$ cat src/rtl/pipe_ctrl.sv
// Pipeline hazard controller: load-use bubbles, multi-cycle EXE stalls with timeout,
// and branch/jump redirect with a multi-cycle flush window.
module pipe_ctrl #(
    parameter int unsigned FLUSH_CYCLES = 2,
    parameter int unsigned EXE_TIMEOUT  = 64
) (
    input  logic        clk_i,
    input  logic        rst_i,
    input  logic [4:0]  id_reg1_raddr_i,
    input  logic [4:0]  id_reg2_raddr_i,
    input  logic        id_reg1_re_i,
    input  logic        id_reg2_re_i,
    input  logic [4:0]  exe_reg_waddr_i,
    input  logic        exe_reg_we_i,
    input  logic        exe_is_load_i,
    input  logic        exe_mc_start_i,
    input  logic        exe_mc_done_i,
    input  logic        jump_req_i,
    input  logic [31:0] jump_addr_i,
    output logic [4:0]  stall_o,
    output logic [1:0]  bubble_o,
    output logic        flush_o,
    output logic        pc_we_o,
    output logic [31:0] pc_o,
    output logic        err_o,
    output logic [15:0] stall_cnt_o,
    output logic [1:0]  state_dbg_o
);

    typedef enum logic [1:0] {
        ST_RUN      = 2'd0,
        ST_EXE_WAIT = 2'd1,
        ST_FLUSH    = 2'd2
    } state_e;

    localparam logic [1:0] FLUSH_INIT = 2'(FLUSH_CYCLES - 1);
    localparam logic [7:0] WAIT_LAST  = 8'(EXE_TIMEOUT - 1);

    localparam logic [4:0] STALL_NONE = 5'b00000;
    localparam logic [4:0] STALL_LU   = 5'b00011;
    localparam logic [4:0] STALL_MC   = 5'b00111;

    state_e      state_q, state_d;
    logic [1:0]  flush_cnt_q, flush_cnt_d;
    logic [7:0]  wait_cnt_q, wait_cnt_d;
    logic        err_q, err_d;
    logic [15:0] stall_cnt_q, stall_cnt_d;
    logic        load_use;

    assign load_use = exe_is_load_i && exe_reg_we_i && (exe_reg_waddr_i != 5'd0) &&
                      ((id_reg1_re_i && (id_reg1_raddr_i == exe_reg_waddr_i)) ||
                       (id_reg2_re_i && (id_reg2_raddr_i == exe_reg_waddr_i)));

    always_ff @(posedge clk_i or negedge rst_i) begin
        if (!rst_i) begin
            state_q     <= ST_RUN;
            flush_cnt_q <= 2'd0;
            wait_cnt_q  <= 8'd0;
            err_q       <= 1'b0;
            stall_cnt_q <= 16'd0;
        end else begin
            state_q     <= state_d;
            flush_cnt_q <= flush_cnt_d;
            wait_cnt_q  <= wait_cnt_d;
            err_q       <= err_d;
            stall_cnt_q <= stall_cnt_d;
        end
    end

    // While rst_i is low every combinational output is forced to its idle value.
    always_comb begin
        state_d     = state_q;
        flush_cnt_d = flush_cnt_q;
        wait_cnt_d  = wait_cnt_q;
        err_d       = err_q;
        stall_o     = STALL_NONE;
        bubble_o    = 2'b00;
        flush_o     = 1'b0;
        pc_we_o     = 1'b0;
        pc_o        = 32'd0;

        if (rst_i) begin
            unique case (state_q)
                ST_RUN: begin
                    if (jump_req_i) begin
                        flush_o = 1'b1;
                        pc_we_o = 1'b1;
                        pc_o    = jump_addr_i;
                        if (FLUSH_CYCLES > 1) begin
                            state_d     = ST_FLUSH;
                            flush_cnt_d = FLUSH_INIT;
                        end
                    end else if (exe_mc_start_i) begin
                        stall_o    = STALL_MC;
                        bubble_o   = 2'b10;
                        state_d    = ST_EXE_WAIT;
                        wait_cnt_d = 8'd0;
                    end else if (load_use) begin
                        stall_o  = STALL_LU;
                        bubble_o = 2'b01;
                    end
                end

                ST_FLUSH: begin
                    flush_o = 1'b1;
                    if (flush_cnt_q <= 2'd1) begin
                        state_d     = ST_RUN;
                        flush_cnt_d = 2'd0;
                    end else begin
                        flush_cnt_d = flush_cnt_q - 2'd1;
                    end
                end

                ST_EXE_WAIT: begin
                    // Done wins over timeout when both land on the same cycle.
                    if (exe_mc_done_i) begin
                        state_d = ST_RUN;
                    end else if (wait_cnt_q == WAIT_LAST) begin
                        err_d   = 1'b1;
                        state_d = ST_RUN;
                    end else begin
                        stall_o    = STALL_MC;
                        bubble_o   = 2'b10;
                        wait_cnt_d = wait_cnt_q + 8'd1;
                    end
                end

                default: begin
                    state_d = ST_RUN;
                end
            endcase
        end
    end

    always_comb begin
        stall_cnt_d = stall_cnt_q;
        if (stall_o[0] && (stall_cnt_q != 16'hFFFF)) begin
            stall_cnt_d = stall_cnt_q + 16'd1;
        end
    end

    assign err_o       = err_q;
    assign stall_cnt_o = stall_cnt_q;
    assign state_dbg_o = state_q;

endmodule
$ cat config.mk
export PLATFORM = asap7
export DESIGN_NAME = pipe_ctrl
export DESIGN_NICKNAME = d
export VERILOG_FILES = /design/src/rtl/pipe_ctrl.sv
export SDC_FILE = /design/constraint.sdc
export NUM_CORES = 1
export LEC_CHECK = 0
export BUFFER_PORTS_ARGS = -buffer_cell BUFx3_ASAP7_75t_R
export CORE_ASPECT_RATIO = 0.9
export CORE_MARGIN = 1.2
export CORE_UTILIZATION = 30
export CORNER = WC
export CTS_CLUSTER_DIAMETER = 5
export DETAILED_ROUTE_END_ITERATION = 10
export GPL_ROUTABILITY_DRIVEN = 1
export MAX_ROUTING_LAYER = M5
export PLACE_DENSITY_LB_ADDON = 0.1
export RECOVER_POWER = 50
export SLEW_MARGIN = 0
export SYNTH_ARGS = -nofsm -noshare
export SYNTH_HDL_FRONTEND = slang
export SYNTH_SLANG_ARGS = --single-unit
$ cat constraint.sdc
# times in ps, capacitances in fF
create_clock -name clk_i -period 1120 [get_ports clk_i]
set_clock_uncertainty 5 [all_clocks]
set_input_delay 112 -clock clk_i [delete_from_list [all_inputs] [get_ports clk_i]]
set_output_delay 112 -clock clk_i [all_outputs]
set_load 3 [all_outputs]
# --- Yosys cells after proc, flatten, opt, wreduce, memory -nomap -nowiden ---
# Index checks and enable logic that the tools add are counted.
totals:
  regBits: 29
  latchBits: 0
  ram_bits: 0
  mem_bits_ro: 0
  in_bits: 56
  out_inout_bits: 60
  wordCells: 75
  memories: 0
classes:
  add_sub_neg: 3
  mul: 0
  n_div: 0
  n_lt_le_gt_ge: 1
  n_eq_ne: 14
  shift: 0
  mux: 36
  bitwise: 1
  n_reduce_logical: 15
ops:
  columns: ["operator", "count"]
  rows:
  - ["$mux 32", 3]
  - ["$mux 8", 4]
  - ["$mux 2", 13]
  - ["$add 16x1->16 const B", 1]
  - ["$ne 16x16->1 const B", 1]
  - ["$pmux 8 s2", 1]
  - ["$mux 3", 5]
  - ["$ne 2x2->1 const B", 6]
  - ["$eq 5x5->1", 2]
  - ["$add 8x1->8 const B", 1]
  - ["$eq 8x6->1 const B", 1]
  - ["$pmux 2 s2", 2]
  - ["$reduce_and 4->1", 2]
  - ["$logic_and 1x1->1", 6]
  - ["$ne 3x3->1 const B", 2]
  - ["$pmux 2 s3", 1]
  - ["$pmux 3 s2", 1]
  - ["$reduce_and 6->1", 1]
  - ["$mux 1", 5]
  - ["$reduce_bool 5->1", 1]
  - ["$reduce_bool 2->1", 2]
  - ["$reduce_and 3->1", 1]
  - ["$eq 2x1->1 const B", 1]
  - ["$eq 2x2->1 const B", 1]
  - ["other kinds (6)", 6]

# --- Longest topological paths before layout ---
# Gate-level depths: netlist of the first run.
logic_depth:
  depth_word: 10
  depth_mapped: 9
  mapped_depth_nobuf: 8

# --- Worst setup path after synthesis of the first run ---
# OpenSTA, ideal clock, no wires.
synth_path:
  path_kind: "reg2out"
  startpoint: "register wait_cnt_q[0]"
  endpoint: "output port stall_o[1]"
  arrival_ps: 444.3
  t_required_ps: 1003.0
  slack_ps: 558.7
  path_stages_with_launch: 9
  n_path_buf: 1
  path_cell_list: "DFFASRHQNx1 OR5x2 NOR2x2 AND3x4 OA21x2 INVx5 NOR2x1 INVx1 BUFx2"
synth_via:
  elab_chain_cells: 5
synth_rtl:
  columns: ["element", "line_no", "rtl"]
  rows:
  - ["start: declaration", "45", "logic [7:0] wait_cnt_q, wait_cnt_d;"]
  - ["start signal: assignment", "64", "wait_cnt_q <= wait_cnt_d;"]
  - ["$eq 8x6->1", "118", "end else if (wait_cnt_q == WAIT_LAST) begin"]
  - ["$mux 3", "118", null]
  - ["$mux 3", "116", "if (exe_mc_done_i) begin"]
  - ["$pmux 3 s2", "83", "unique case (state_q)"]
  - ["$mux 3", "82", "if (rst_i) begin"]
  - ["end: declaration", "20", "output logic [4:0] stall_o,"]
# Every way passes these cells.

# --- Worst setup path after layout of the first run ---
layout_path:
  startpoint: "input port rst_i"
  endpoint: "output port stall_o[0]"
layout_via:
  elab_chain_cells: 1
layout_rtl:
  columns: ["element", "line_no", "rtl"]
  rows:
  - ["start: declaration", "8", "input logic rst_i,"]
  - ["$mux 3", "82", null]
# Every way passes these cells.

==> run summary, run 1 <==
Global-route wire length before repair = 1100 µm
Async set or reset register ratio after synthesis = 100%
Post-CTS sizing = 0
Top-count cell post-synth = AND2x2
DRC viols = 0
Die area = 145 µm²
Clock Pin Slew Worst Setup and Hold Paths = 45 ps
Largest net degree at the start of global routing = 36
I/O pin count = 116
Outcome = finished clean
CTS tree = done
Crit path launch type = primary input
Syn-to-layout area delta = 44.7%
CP Class = in2out
GRT Residual Overflow = 0
Final Hold Viols = 0
Hold Buf Count CTS = 0
Clk Latency, worst-skew pair = 76 ps
Routed WL per cell = 1.70 µm
Final-stage net count = 400
Slew Limit Fails = 0
Final setup margin = 448 ps
Post-place instance area = 40.0 µm²
HP Class = in2async
Finished Cell Area = 40.3 µm²
Sequential share of the synthesized area = 39.5%
Max_slew headroom = 26.9%
N_diodes = 0
Area of the multi-input gates = 14.3 µm²
Post-Syn Instances = 205
Initial drt markers = 72
Core area = 90.0 µm²
Worst EP arrival = 555 ps
Die extent in x = 12.6 µm
Rows = 33
Via density per instance = 5.52
CTS Buf Count = 5
Syn avg cell area = 0.136 µm²
ANT nets after route = 0
Dominant cell type by area after synthesis = DFFASRHQNx1
Filler Cell Count = 513
Synth area leaders = DFFASRHQNx1 39%, AND2x2 11%, XNOR2x2 8.6%
Critical Path Fanout Max = 35
Root Buffer = BUFx2
Yosys warns = 1
Router iterations before antenna repair = 2
Fin crit period = 672 ps
Synth cell types = 34
Critical Path RT = 1003 ps
Crit end category = output port
Worst vdd ir = 0.000756 V
LEAKAGE = 0.527 µW
Setup violators final = 0
Initial core utilization = 31.0%
Share of cells above drive strength 1 = 55.9%
Reg2reg setup slack = 526 ps
DP Wirelength = 592 µm
MaxCap Viol Count = 0
Fmax = 1.49 GHz
H-tree depth = 2
PortBufs = 113
RSZ-0062 raised after global routing = false
Post-synthesis register bit count = 29
Post-synthesis cell area = 27.8 µm²
GRT Total Usage = 7.57%
Vias in the first global route = 2,184
Sequential Area = 11.0 µm²
Place WS = 503 ps
Pwr per Cell Area = 2230 nW/µm²
Via count = 2,270
Area share of the largest cell type after synthesis = 39.5%
DIE HEIGHT = 11.5 µm
Setup_tns = 0 ps
GPL Wtd Cong = 0.563
Final wirelength = 698 µm
CTS max path bufs = 2
Slew at the pin closest to its max-slew limit = 234 ps
Clk sinks = 29
Main synth FF type = DFFASRHQNx1
Top cells by count, synth = 35 x AND2x2, 29 x DFFASRHQNx1, 25 x INVx1
Post-CTS Setup Repair Bufs = 0
Final Cycle Share = 60.0%
[worst paths after layout]
kind                                start               to  cells past startpoint
setup / recovery                    rst_i       stall_o[0]                      8
hold / removal                      rst_i   stall_cnt_o[9]                      1
setup reg to reg            wait_cnt_q[0]  stall_cnt_o[13]                      8
hold reg to reg            flush_cnt_q[1]   flush_cnt_q[1]                      1
max in group asynchronous           rst_i   stall_cnt_o[4]                      1
min in group clk_i          exe_mc_done_i   state_dbg_o[0]                      4
[final cells by class]
| class | count | area share (%) |
|---|---|---|
| Timing Repair Buffer | 114 | 24.1 |
| Sequential cell | 29 | 27.3 |
| Tie cell | 31 | 3.37 |
| Inverter | 29 | 3.15 |
| Clock inverter | 2 | 0.362 |
| Tap cell | 66 | 4.78 |
| Multi-Input combinational cell | 134 | 35.6 |
| Clock buffer | 6 | 1.41 |
[routing by layer]
metal  vias up  global-route usage [%]  wire [µm]
M6           0                       -          0
M2        1129                    11.9        244
M5           0                    4.61         94
M3         143                    10.4        316
M4          97                    2.02         42
M7           -                       -          0
M1         901                       -          -
[registers in the layout, indices dropped and copies added (netlist names)]
register     cells
flush_cnt_q      2
wait_cnt_q       8
state_dbg_o      2
stall_cnt_o     16
err_o            1
[worst max-delay path, stage by stage]
cell and delay (ps):
BUFx2 102, AND4x1 78, NAND2x1 46, OA21x2 54
INVx1 47, NOR2x1 37, INVx1 26, BUFx3 35
[cell families after synthesis]
group | share of synthesized area [%]
AOI/OAI and AO/OA | 9.37
and+or+nand+nor | 30.6
buffers and inverters | 8.53
xor gates and xnor gates | 11.7
DFF | 39.5
other | 0.314
[through the flow]
stage	power (µW)	std cells	hold WS [ps]	utilization (%)
finish	89.8	411	62.1	44.8
global route	93.5	411	69.7	44.8
CTS	92.2	411	44.5	45.2
detailed placement	76.7	403	83.6	44.4
global placement	76.7	403	84.4	44.4
floorplan	62.2	234	76.6	-
[cell usage in the layout (no fill, tap or decap)]
cell,synthesis,routed
DFFASRHQNx1,29,29
OR5x1,2,2
XOR2x2,2,2
AND2x2,35,35
BUFx3,1,95
OAI21x1,2,2
BUFx2,9,24
AOI21x1,8,8
OA211x2,3,3
AND4x2,3,3
XNOR2x2,15,15
NAND2x1,9,9
OR2x4,2,2
OAI22x1,1,1
AND4x1,5,5
OR4x1,3,3
OR3x1,6,6
BUFx10,0,1
OR4x2,2,2
INVx3,0,2
AND3x1,10,10
INVx1,25,29
AO21x1,5,5
AND3x2,2,2
TIELOx1,1,2
TIEHIx1,1,29
NOR2x1,7,8
OA21x2,5,5
AND3x4,1,1
XNOR2x1,3,3
AND5x1,1,1
OR5x2,1,1
[report_power, final]
group	internal [µW]	total, µW	switching, µW
sequential	28.9	35.0	5.95
clock	7.07	15.7	8.65
combinational	19.0	39.1	19.7
No activity file was read; power rests on OpenSTA's default activity.
==> run 2: changes to the inputs <==
Settings changed: ABC_AREA set to 1.
Clock period 1120 ps to 640 ps, I/O delays scaled along.
==> run 2 against run 1 <==
Against the previous run: register-to-register slack worse by 380 ps; wire length rose by 24%; first-iteration DRC count fell by 57%; critical endpoint is now stall_o[2].
==> run summary, run 2 <==
Outcome = finished clean
Rows = 38
Worst vdd ir = 0.000907 V
Top-count cell post-synth = INVx1
Largest net degree at the start of global routing = 34
Post-CTS sizing = 0
Most frequent cells in the layout = 92 x BUFx3, 52 x INVx1, 38 x AND2x2
Clock Pin Slew Worst Setup and Hold Paths = 30 ps
Synth area leaders = DFFASRHQNx1 30%, OAI21x1 11%, AND2x2 9.2%
Syn-to-layout area delta = 36.1%
MaxCap Viol Count = 0
Final-stage net count = 494
Post-synthesis cell area = 36.3 µm²
Root Buffer = BUFx4
GRT Total Usage = 7.75%
Worst EP arrival = 477 ps
Slowest cell on the critical path = DFFASRHQNx1
Die extent in x = 14.0 µm
Initial core utilization = 30.7%
Tot Pwr = 172 µW
H-tree depth = 2
Slew at the pin closest to its max-slew limit = 151 ps
Die area = 179 µm²
Commonest non-fill, non-tap cell in the layout = BUFx3
DRC viols = 0
CP cell instances = INVx3 > AND3x1 > OAI21x1 > AOI21x1 > BUFx2 > BUFx3
Finished Cell Area = 49.3 µm²
Final Cycle Share = 85.4%
Final Hold Viols = 0
Max reg flops = 16
Setup violators final = 0
GRT Residual Overflow = 0
RSZ-0062 raised after global routing = false
Post-Syn Instances = 295
Synth cell types = 32
I/O pin count = 116
Via density per instance = 5.53
N_diodes = 0
CTS max path bufs = 2
PortBufs = 113
Setup_tns = 0 ps
CP delay by family, top = buffers and inverters
Critical Path Fanout Max = 12
Slew Limit Fails = 0
Critical Path RT = 571 ps
Dominant cell type by area after synthesis = DFFASRHQNx1
Initial drt markers = 31
Core area = 118 µm²
Fin crit period = 546 ps
Crit path launch type = register
Vias in the first global route = 2,722
Async set or reset register ratio after synthesis = 100%
Buf/Inv on CP = 3
Sequential share of the synthesized area = 30.3%
Worst path max stage delay = 134 ps
Post-Layout Cell Count = 514
Placed cells = 505
HP Class = in2reg
Router iterations before antenna repair = 2
ANT nets after route = 0
Via count = 2,841
Clk sinks = 29
DIE HEIGHT = 12.8 µm
CTS tree = done
Share of cells above drive strength 1 = 42.9%
Top cells by count, synth = 52 x INVx1, 38 x AND2x2, 34 x OAI21x1
GPL Wtd Cong = 0.587
Crit end category = output port
Post-synthesis register bit count = 29
Pwr per Cell Area = 3500 nW/µm²
CP Class = reg2out
Routed WL per cell = 1.68 µm
Main synth FF type = DFFASRHQNx1
CTS Buf Count = 5
Max_slew headroom = 52.7%
Global-route wire length before repair = 1360 µm
DP Wirelength = 712 µm
Syn avg cell area = 0.123 µm²
Area share of the largest cell type after synthesis = 30.3%
Yosys warns = 1
Fmax = 1.83 GHz
Post-place instance area = 48.9 µm²
Clk Latency, worst-skew pair = 77 ps
Final wirelength = 866 µm
LEAKAGE = 0.616 µW
run 2: cell types whose count changed after synthesis, sizes merged, moves of 5 or more:
cell | before | now
XOR2 | 2 | 14
AND3 | 13 | 8
NOR3 | 0 | 8
INV | 29 | 54
OR4 | 5 | 0
XNOR2 | 18 | 4
NAND3 | 0 | 8
NAND2 | 9 | 35
NOR2 | 8 | 24
OAI21 | 2 | 34
run 2: timing repair:
action,in CTS,in global routing
setup buffers,0,0
hold endpoints to repair,7,0
hold buffers,2,0
run 2: per-layer routing:
metal  share of wire, %  wire (µm)  track usage (%)
M4                  9.6         83             2.26
M6                    0          0                -
M3                   42        363             10.8
M7                    0          0                -
M2                   45        394             14.3
M5                  2.9         25             1.72
run 2: path summary, 6_finish.rpt:
kind | depth (start not counted) | startpoint | slack, ps | endpoint
setup / recovery | 6 | state_dbg_o[0] | 94 | stall_o[2]
hold / removal | 3 | jump_req_i | 35 | state_dbg_o[1]
setup reg to reg | 8 | state_dbg_o[0] | 148 | state_dbg_o[0]
hold reg to reg | 1 | err_o | 76 | err_o
max in group asynchronous | 3 | rst_i | 513 | stall_cnt_o[1]
min in group asynchronous | 3 | rst_i | 49 | flush_cnt_q[1]
run 2: worst min-delay path: cells and delay by family:
family	cells	cell delay, ps
simple gates	1	27
buf+inv	1	23
compound gates	1	27
run 2: area by class of cell:
class                           count  area (µm²)
Sequential cell                    29        11.0
Clock buffer                        7       0.758
Inverter                           54        2.41
Fill cell                         659        68.7
Multi-Input combinational cell    198        21.6
Timing Repair Buffer              119        10.0
Tie cell                           31        1.36
Tap cell                           76        2.22
run 2: where the power goes:
part / switching, µW / total [µW] / internal, µW
registers: 8.44 / 49.4 / 40.9
logic: 51.3 / 92.5 / 40.7
clock network: 14.3 / 30.6 / 16.3
run 2: through the flow:
step | util (%) | worst slack [ps] | hold WS [ps]
final | 41.8 | 93.6 | 35.1
after global routing | 41.8 | 74.5 | 33.4
after CTS | 42.2 | 107 | 33.6
after detailed placement | 41.4 | 158 | 64.2
after global placement | 41.4 | 169 | 63.9
after floorplan | - | 183 | 30.8
run 2: cell families (layout without fill, tap and decap cells):
logic type | Yosys count | in the layout | share of synthesized area [%]
DFF | 29 | 29 | 30.3
xor gates and xnor gates | 18 | 18 | 8.00
buffers and inverters | 66 | 180 | 9.57
other | 2 | 31 | 0.241
AOI/OAI and AO/OA | 52 | 52 | 16.6
and+or+nand+nor | 128 | 128 | 35.3
==> run 3: changes to the inputs <==
Settings changed: CORE_MARGIN 1.2 to 2.
==> run 3 against run 2 <==
Against the previous run: non-clock buffer count unchanged; sequential power about the same; hold slack got worse by 0.63 ps; worst setup slack got worse by 27 ps; first-iteration DRC count decreased by 23%; critical endpoint is now stall_o[1]; clock power increased by 4%; largest cell class unchanged; power increased by 0.99%.
==> run summary, run 3 (synthesis gave the netlist of run 2 again) <==
Outcome = finished clean
GRT Residual Overflow = 0
Final Hold Viols = 0
Clk sinks = 29
Max reg flops = 16
Busiest layer in global routing = M2
H-tree depth = 2
Worst-case hold slack = 34.4 ps
CTS Buf Count = 5
CP cell instances = INVx3 > AND3x1 > OAI21x1 > AOI21x1 > INVx2 > NAND2x2 > BUFx3
Final setup margin = 66.8 ps
Initial drt markers = 24
Die extent in x = 15.6 µm
CP Class = reg2out
Final Cycle Share = 89.6%
Routed WL per cell = 1.85 µm
Place WS = 138 ps
HP Class = in2reg
Max_slew headroom = 40.2%
DP Wirelength = 800 µm
N_diodes = 0
Fin crit period = 573 ps
Pwr per Cell Area = 3530 nW/µm²
CP endpoint = stall_o[1]
Slew at the pin closest to its max-slew limit = 191 ps
Worst path max stage delay = 131 ps
Crit end category = output port
Initial core utilization = 30.7%
ANT nets after route = 0
DRC viols = 0
Setup violators final = 0
Router iterations before antenna repair = 2
I/O pin count = 116
GRT Total Usage = 6.71%
Vias in the first global route = 2,765
CTS max path bufs = 2
GPL Wtd Cong = 0.580
Worst vdd ir = 0.000949 V
Root Buffer = BUFx4
Commonest non-fill, non-tap cell in the layout = BUFx3
PortBufs = 113
RSZ-0062 raised after global routing = false
Most frequent cells in the layout = 92 x BUFx3, 52 x INVx1, 38 x AND2x2
Die area = 225 µm²
Clock Pin Slew Worst Setup and Hold Paths = 29 ps
Critical Path Fanout Max = 10
Tot Pwr = 174 µW
R2R Path End = stall_cnt_o[2]
Crit path launch type = register
DIE HEIGHT = 14.4 µm
Rows = 38
M4 Use GR = 3.19%
Worst EP arrival = 504 ps
Setup_tns = 0 ps
Final-stage net count = 494
Area of the multi-input gates = 21.6 µm²
Via count = 2,826
Critical Path RT = 571 ps
Final wirelength = 951 µm
Crit Reg-Reg Startpoint = state_dbg_o[0]
Syn-to-layout area delta = 36.3%
Filler Cell Count = 632
Slew Limit Fails = 0
Critical path launch point = state_dbg_o[0]
Reg2reg setup slack = 127 ps
CTS tree = done
Post-CTS sizing = 0
Clk Latency, worst-skew pair = 78 ps
Core area = 118 µm²
Via density per instance = 5.49
M3 Resource Use GR = 8.44%
Grt M2 use = 12.0%
MaxCap Viol Count = 0
LEAKAGE = 0.617 µW
Share of cells above drive strength 1 = 43.1%
Sequential Area = 11.0 µm²
Global-route wire length before repair = 1490 µm
Slowest cell on the critical path = DFFASRHQNx1
Reg2Reg Depth = 8
Largest net degree at the start of global routing = 34
Fmax = 1.74 GHz
run 3: cell types whose count changed in the layout (fill, tap and decap cells not counted):
cell | previous run | this run
INVx3 | 1 | 2
run 3: per-stage QoR:
| stage | utilization, % | area, µm² | std cells |
|---|---|---|---|
| 2_1_floorplan | - | 37.5 | 324 |
| 3_3_place_gp | 41.4 | 48.9 | 505 |
| 3_5_place_dp | 41.4 | 48.9 | 505 |
| 4_1_cts | 42.2 | 49.8 | 515 |
| 5_1_grt | 41.9 | 49.4 | 515 |
| 6_report | 41.9 | 49.4 | 515 |
run 3: worst min-delay path by stage:
stage	startpoint	end	slack, ps	cells after the start
floorplan	rst_i	err_o	31	0
global placement	rst_i	state_dbg_o[1]	56	1
detailed placement	rst_i	state_dbg_o[1]	56	1
CTS	rst_i	state_dbg_o[1]	29	3
global route	jump_req_i	state_dbg_o[1]	32	3
finish	jump_req_i	state_dbg_o[1]	34	3
run 3: power by group:
group | internal (µW) | total [µW] | switching [µW]
logic | 40.7 | 92.8 | 51.5
registers | 40.9 | 49.6 | 8.69
clock network | 16.8 | 31.8 | 15.0
run 3: routing by layer:
layer,up-vias,wire length (µm)
M7,-,0
M3,155,361
M4,38,133
M5,0,39
M2,1470,417
M6,0,0
M1,1163,-
run 3: what timing repair did:
action / in CTS / in global routing
setup buffers: 0 / 0
endpoints found under the hold margin: 2 / 0
hold buffers: 2 / 0
run 3: layout make-up:
class,count,share of cell area (%)
clock inverters,1,0.148
flip-flops and latches,29,22.2
clock buffers,7,1.53
tie cells,31,2.74
repair buffers,119,20.3
well taps,76,4.49
multi-input cells,198,43.7
inverters,54,4.87
run 3: worst max-delay path: cells and delay by family, from the launching register on:
kind                   cells  cell delay (ps)
flip-flops                 1              131
buffers and inverters      3              102
AND/OR/NAND/NOR            2               96
AO/OA/AOI/OAI              2               95
